## config.mk

```make
export PLATFORM = asap7
export DESIGN_NAME = tdm_demux_rx
export DESIGN_NICKNAME = d
export VERILOG_FILES = /design/src/rtl/tdm_demux_rx.sv
export SDC_FILE = /design/constraint.sdc
export NUM_CORES = 1
export LEC_CHECK = 0
export ABC_AREA = 1
export ABC_CLOCK_PERIOD_IN_PS = 160
export BUFFER_PORTS_ARGS = -buffer_cell BUFx2_ASAP7_75t_R
export CAP_MARGIN = 20
export CORE_ASPECT_RATIO = 2
export CORE_MARGIN = 2
export CORE_UTILIZATION = 52
export CORNER = BC
export CTS_CLUSTER_SIZE = 25
export DETAILED_ROUTE_END_ITERATION = 7
export MAX_ROUTING_LAYER = M5
export PLACE_DENSITY_LB_ADDON = 0.1
export SLEW_MARGIN = 20
export SYNTH_ARGS = -nofsm -noshare
export SYNTH_HDL_FRONTEND = slang
export SYNTH_SLANG_ARGS = --single-unit
```

## constraint.sdc

```tcl
# times in ps, capacitances in fF
create_clock -name clk -period 160 [get_ports clk]
set_input_delay 16 -clock clk [delete_from_list [all_inputs] [get_ports clk]]
set_output_delay 16 -clock clk [all_outputs]
set_load 3 [all_outputs]
```

## src/rtl/tdm_demux_rx.sv

```systemverilog
// rtl/tdm_demux_rx.sv - 4-slot TDM receive demultiplexer with frame lock (optional TDM_PARITY_EN)
module tdm_demux_rx #(
    parameter int ANCHO = 8
) (
    input  logic             clk,
    input  logic             rst,
    input  logic [ANCHO-1:0] din,
    input  logic             din_valid,
    input  logic             sof,
`ifdef TDM_PARITY_EN
    input  logic             din_par,
    output logic             par_err,
`endif
    output logic [ANCHO-1:0] out0,
    output logic [ANCHO-1:0] out1,
    output logic [ANCHO-1:0] out2,
    output logic [ANCHO-1:0] out3,
    output logic             frame_valid,
    output logic [1:0]       slot,
    output logic             locked,
    output logic             sync_err
);

    typedef enum logic {
        HUNT,
        LOCKED
    } state_t;

    state_t           state;
    state_t           state_d;
    logic [1:0]       slot_d;
    logic [ANCHO-1:0] cap [4];
    logic             cap_en;
    logic [1:0]       cap_idx;
    logic             load_out;
    logic             sync_err_d;
    logic             bad;
    logic             bad_d;
    logic             beat_err;

`ifdef TDM_PARITY_EN
    logic par_err_d;
    assign beat_err = din_par ^ (^din);
`else
    assign beat_err = 1'b0;
`endif

    assign locked = (state == LOCKED);

    always_comb begin
        state_d    = state;
        slot_d     = slot;
        cap_en     = 1'b0;
        cap_idx    = 2'd0;
        load_out   = 1'b0;
        sync_err_d = 1'b0;
        bad_d      = bad;
        if (din_valid) begin
            case (state)
                HUNT: begin
                    if (sof) begin
                        cap_en  = 1'b1;
                        slot_d  = 2'd1;
                        state_d = LOCKED;
                        bad_d   = beat_err;
                    end
                end
                LOCKED: begin
                    if (sof) begin
                        // A marker always restarts the frame; mid-frame it is a resync.
                        cap_en     = 1'b1;
                        slot_d     = 2'd1;
                        bad_d      = beat_err;
                        sync_err_d = (slot != 2'd0);
                    end else if (slot == 2'd0) begin
                        sync_err_d = 1'b1;
                        state_d    = HUNT;
                        bad_d      = 1'b0;
                    end else begin
                        cap_en  = 1'b1;
                        cap_idx = slot;
                        slot_d  = slot + 2'd1;
                        bad_d   = bad | beat_err;
                        if (slot == 2'd3) begin
                            load_out = ~(bad | beat_err);
                            bad_d    = 1'b0;
                        end
                    end
                end
                default: state_d = HUNT;
            endcase
        end
    end

`ifdef TDM_PARITY_EN
    assign par_err_d = cap_en & beat_err;
`endif

    always_ff @(posedge clk) begin
        if (rst) begin
            state       <= HUNT;
            slot        <= 2'd0;
            frame_valid <= 1'b0;
            sync_err    <= 1'b0;
            bad         <= 1'b0;
            out0        <= '0;
            out1        <= '0;
            out2        <= '0;
            out3        <= '0;
            for (int i = 0; i < 4; i++) cap[i] <= '0;
`ifdef TDM_PARITY_EN
            par_err     <= 1'b0;
`endif
        end else begin
            state       <= state_d;
            slot        <= slot_d;
            frame_valid <= load_out;
            sync_err    <= sync_err_d;
            bad         <= bad_d;
            if (cap_en) cap[cap_idx] <= din;
            // Slot 3 goes straight from din so the whole frame lands on one edge.
            if (load_out) begin
                out0 <= cap[0];
                out1 <= cap[1];
                out2 <= cap[2];
                out3 <= din;
            end
`ifdef TDM_PARITY_EN
            par_err     <= par_err_d;
`endif
        end
    end

endmodule

```

==> run summary, run 1 <==
fraction of layout cells with a size suffix above 1 = 39.3%
root buf cell = BUFx4
ANT nets after route = 0
drt pass-1 iters = 2
Setup CP Type = reg -> reg
PD cells = 20800 nW/um^2
initial drt markers = 15
Area growth syn-to-layout = 28.3%
Starting Density = 53.5%
unrepaired setup endpoints after global routing = true
FF-to-FF setup slack = 0.006 ps
# rows = 47
Register-to-Register Path Depth = 7
maximum vdd drop = 4.44 mV
commonest non-fill, non-tap cells in the layout = 62 x BUFx2, 59 x INVx1, 59 x DFFHQNx1, 43 x NAND2x1, 35 x NOR2x1
DR DRC count = 0
sequential cell area = 17.8 um^2
Yosys top cell area share = 41.1%
die width = 10.5 um
Worst Setup End Kind = register
adder-cell share of the synthesized area = 0%
pin count of the biggest net entering global routing = 20
syn_area_per_cell = 0.126 um^2
CTS buffer count = 9
Final Hold Viols = 0
worst min-delay path class = in -> reg
commonest non-fill, non-tap cell in the layout = BUFx2
H-tree depth = 3
num ports = 49
main combinational cell family by area after synthesis = simple AND/OR/NAND/NOR gates
worst r2r src = locked$_SDFFE_PP0P_
core area = 80.9 um^2
max frequency = 6250 MHz
Distinct cells, synth = 21
Slew Viols, Final = 0
total grt overflow = 0
crit path from = locked$_SDFFE_PP0P_
period utilization = 100%
post-synthesis compound-gate area fraction = 11.1%
die area = 177 um^2
worst-margin pin slew = 59.1 ps
sequential cell area fraction in the yosys report = 41.1%
Max Cap Viol = 0
main area contributors after synthesis = DFFHQNx1 41%, NAND2x1 10%, OAI21x1 9.2%
first-pass GRT wire length = 1.20 mm
final setup fails = 0
IO buf count = 48
net count after synthesis = 355
Routed WL = 742 um
Worst EP required = 197 ps
Die Height = 16.9 um
status = completed
simple logic cell fraction of the synthesized area = 36.4%
# fillers = 453
antenna diode count = 0
area taken by multi-input logic gates = 22.5 um^2
fin worst setup slack = 0.00597 ps
post-synthesis xor/xnor area fraction = 0%
CTS sink cnt = 61
Total Routing Usage GR = 6.99%
vias in the first global route = 2665
number of synthesis warnings = 1
average vias per placed instance = 4.98
worst-path fanout max = 8
Yosys reg bits = 61
CP arrival = 197 ps
WL per Instance = 1.42 um
Worst slew margin = 81.5%
worst setup path endpoint = cap[0][1]$_SDFFCE_PN0P_
mapped cell area = 43.3 um^2
pre-CTS WS = -5.34 ps
Tmin final = 160 ps
Final GP Congestion = 0.565
CP startpoint kind = register
TritonCTS clock tree = built
nets@finish = 435
clock buffer depth = 2
vias = 2600
Cells after Synth = 343
R2R Path End = cap[0][1]$_SDFFCE_PN0P_
Synth area leader = DFFHQNx1
Final TNS setup = 0 ps
clock slew at reported path FFs = 15 ps
Final Skew = 2.37 ps
HPWL after DPL = 580 um
Clock Latency Late Sink = 45 ps
leakage = 38.0 nW
-- per-layer routing --
layer  global-route usage [%]  up-vias  part of all wire (%)  wire length (um)
M7                          -        -                     0                 0
M6                          -        0                     0                 0
M5                       2.37        0                   4.4                33
M4                       2.83       35                   7.0                52
M3                       12.0       76                    54               404
M2                       8.78     1314                    34               252
M1                          -     1175                     -                 -
-- stage by stage --
stage                     util [%]  std cells  total power, mW  hold WS [ps]  area (um^2)
final                         68.7        522             1.15          4.07         55.5
after global routing          68.7        522             1.18          1.97         55.5
after CTS                     67.5        519             1.15          1.94         54.6
after detailed placement      63.9        488            0.723          38.7         51.7
after global placement        63.9        488            0.722          38.5         51.7
after floorplan                  -        343            0.695          26.5         45.3
-- how the worst min path moves through the flow --
stage                        endpoint  depth (start not counted)      start  slack (ps)
3_3_place_gp   frame_valid$_SDFF_PP0_                          2        rst          38
5_1_grt          out3[0]$_SDFFE_PP0P_                          4     din[0]           2
2_1_floorplan     locked$_SDFFE_PP0P_                          2  din_valid          27
3_5_place_dp   frame_valid$_SDFF_PP0_                          2        rst          39
6_report         out3[3]$_SDFFE_PP0P_                          4     din[3]           4
4_1_cts          out3[3]$_SDFFE_PP0P_                          4     din[3]           2
-- report_power, final --
| part | switching [mW] | internal (mW) | leakage, nW | total (mW) |
|---|---|---|---|---|
| Combinational | 0.0784 | 0.0505 | 26.6 | 0.129 |
| Clock | 0.198 | 0.237 | 1.26 | 0.435 |
| Sequential | 0.00435 | 0.584 | 10.1 | 0.588 |
-- cells by family (layout without fill, tap and decap cells) --
family,after synthesis,after routing
AO/OA/AOI/OAI,42,42
AND/OR/NAND/NOR,154,155
buffers and inverters,86,170
flip-flops,61,61
-- sequential cells by signal, summed over array words and instances, names as in the netlist --
register	flops
sync_err	1
out1	8
frame_valid	1
out0	8
locked	1
out2	8
out3	8
slot	2
cap	24
-- area by class of cell --
class / instances / area share [%]
multi-input cells: 197 / 40.5
well taps: 94 / 4.94
inverters: 64 / 5.25
repair buffers: 90 / 14.2
flip-flops and latches: 61 / 32.1
clock buffers: 16 / 3.02
-- timing repair --
| item | 4_1_cts | 5_1_grt |
|---|---|---|
| endpoints found under the setup margin | 32 | 58 |
| hold endpoints to repair | 34 | 0 |
| resized for setup | 2 | 18 |
| pin swaps | 6 | 19 |
| hold buffers | 11 | 0 |
| gates cloned | 2 | 2 |
| setup buffers | 2 | 1 |
-- cells in the mapped netlist --
| library cell | number |
|---|---|
| DFFHQNx1 | 61 |
| AOI21x1 | 4 |
| INVx1 | 60 |
| BUFx4f | 2 |
| NAND2x1 | 50 |
| OA21x2 | 1 |
| NOR2x2 | 3 |
| BUFx6f | 3 |
| BUFx2 | 11 |
| AND3x1 | 1 |
| BUFx3 | 6 |
| NAND2x2 | 3 |
| INVx2 | 3 |
| AO21x1 | 2 |
| NOR2x1 | 36 |
| AND2x2 | 36 |
| NOR3x2 | 1 |
| OAI21x1 | 34 |
| OA211x2 | 1 |
| NAND3x1 | 24 |
| INVx5 | 1 |
-- worst max-delay path, cell delays in order, from the launching register on --
cell and delay [ps]:
DFFHQNx2 50, INVx5 7, OAI21x1 22, NOR2x2 19, AOI21x1 12, BUFx6f 19, NAND2x1 9, NAND2x1 9
Power figures use the tool's default switching activity.
==> run 2: changes to the inputs <==
--- a/config.mk
+++ b/config.mk
@@ -6,7 +6,7 @@
 export NUM_CORES = 1
 export LEC_CHECK = 0
 export ABC_AREA = 1
-export ABC_CLOCK_PERIOD_IN_PS = 160
+export ABC_CLOCK_PERIOD_IN_PS = 140
 export BUFFER_PORTS_ARGS = -buffer_cell BUFx2_ASAP7_75t_R
 export CAP_MARGIN = 20
 export CORE_ASPECT_RATIO = 2
==> constraint.sdc (replaced) <==
# times in ps, capacitances in fF
create_clock -name clk -period 140 [get_ports clk]
set_input_delay 14 -clock clk [delete_from_list [all_inputs] [get_ports clk]]
set_output_delay 14 -clock clk [all_outputs]
set_load 3 [all_outputs]
==> run summary, run 2 (synthesis gave the netlist of run 1 again) <==
core area = 80.9 um^2
CTS buffer count = 9
failing checks = negative setup slack
Tmin final = 159 ps
commonest non-fill, non-tap cells in the layout = 59 x INVx1, 59 x DFFHQNx1, 58 x BUFx2, 46 x NAND2x1, 34 x OAI21x1
Final Hold Viols = 0
WL per Instance = 1.45 um
placed inst area = 51.9 um^2
Top reg by flops = cap
CP startpoint kind = register
# rows = 47
Worst EP required = 178 ps
leakage = 41.3 nW
TritonCTS clock tree = built
antenna diode count = 0
Starting Density = 53.5%
Finished Layout Cells = 527
IO buf count = 48
area taken by multi-input logic gates = 23.4 um^2
Worst slew margin = 84.5%
Final Skew = 2.26 ps
worst-margin pin slew = 49.7 ps
root buf cell = BUFx4
CP arrival = 196 ps
period utilization = 113%
initial drt markers = 45
# fillers = 409
HPWL after DPL = 561 um
fin worst setup slack = -18.8 ps
Routed WL = 765 um
vias = 2710
average vias per placed instance = 5.14
ANT nets after route = 0
Final GP Congestion = 0.561
clock slew at reported path FFs = 15 ps
Die Height = 16.9 um
status = finished with violations
pin count of the biggest net entering global routing = 20
hold slack = 1.87 ps
pre-CTS WS = -23.4 ps
die area = 177 um^2
PD cells = 23800 nW/um^2
Area growth syn-to-layout = 33.1%
first-pass GRT wire length = 1.30 mm
Slew Viols, Final = 0
fraction of layout cells with a size suffix above 1 = 40.2%
worst min-delay path class = in -> reg
Setup CP Type = reg -> reg
vias in the first global route = 2840
max reg flops = 24
total grt overflow = 0
final setup fails = 61
total power = 1.37 mW
nets@finish = 440
clock buffer depth = 2
num ports = 49
max frequency = 6300 MHz
drt pass-1 iters = 4
maximum vdd drop = 5.22 mV
Max Cap Viol = 0
CTS sink cnt = 61
Finished Cell Area = 57.6 um^2
sequential cell area = 17.8 um^2
Clock Latency Late Sink = 45 ps
H-tree depth = 3
worst-path fanout max = 5
Placed Instances = 489
die width = 10.5 um
Worst Setup End Kind = register
Total Routing Usage GR = 7.47%
DR DRC count = 0
unrepaired setup endpoints after global routing = true
[run 2: cell types whose count changed in the layout (fill, tap and decap cells not counted), sizes merged]
cell,previous run,this run
BUF,106,109
INV,64,66
[run 2: cell type report]
cell class,instances,area share (%)
clock buffers,14,2.94
inverters,64,5.06
clock inverters,2,0.253
well taps,94,4.76
flip-flops and latches,61,30.9
multi-input cells,197,40.6
repair buffers,95,15.5
[run 2: final timing paths]
kind / slack [ps] / cells past startpoint / endpoint / from
hold reg to reg: 45 / 3 / cap[1][5]$_SDFFCE_PN0P_ / cap[1][5]$_SDFFCE_PN0P_
hold / removal: 2 / 4 / out3[1]$_SDFFE_PP0P_ / din[1]
setup / recovery: -19 / 8 / cap[2][7]$_SDFFCE_PN0P_ / slot[0]$_SDFFE_PP0P_
setup reg to reg: -19 / 8 / cap[2][7]$_SDFFCE_PN0P_ / slot[0]$_SDFFE_PP0P_
[run 2: critical path, cell delays in order, from the launching register on]
cell and delay, ps:
DFFHQNx1 46, INVx2 13, BUFx6f 16, NOR2x1 7, AND2x2 17, AOI21x1 12
BUFx6f 18, NAND2x1 8, NAND2x1 10
[run 2: metal layers]
metal  GRT usage, %  up-vias  routed length, um
M3             12.5       90                401
M7                -        -                  0
M2             10.3     1396                273
M1                -     1184                  -
M6                -        0                  0
M5             2.34        0                 32
M4             2.76       40                 57
[run 2: repair_timing]
action | in CTS | in global routing
hold buffers | 11 | 0
hold endpoints to repair | 34 | 0
resized for setup | 46 | 5
gates cloned | 7 | 0
endpoints found under the setup margin | 62 | 63
setup buffers | 3 | 1
pin swaps | 27 | 6
[run 2: power breakdown]
group | total (mW) | leakage [nW] | switching, mW | internal, mW
Combinational | 0.158 | 29.7 | 0.0923 | 0.0658
Clock | 0.541 | 1.46 | 0.242 | 0.299
Sequential | 0.672 | 10.1 | 0.00510 | 0.667
[run 2: stage by stage]
| stage | TNS (ps) | util [%] |
|---|---|---|
| finish | -898 | 71.3 |
| global placement | -1099 | 64.2 |
| global route | -1161 | 71.3 |
| CTS | -836 | 70.8 |
| detailed placement | -1169 | 64.2 |
| floorplan | -1661 | - |
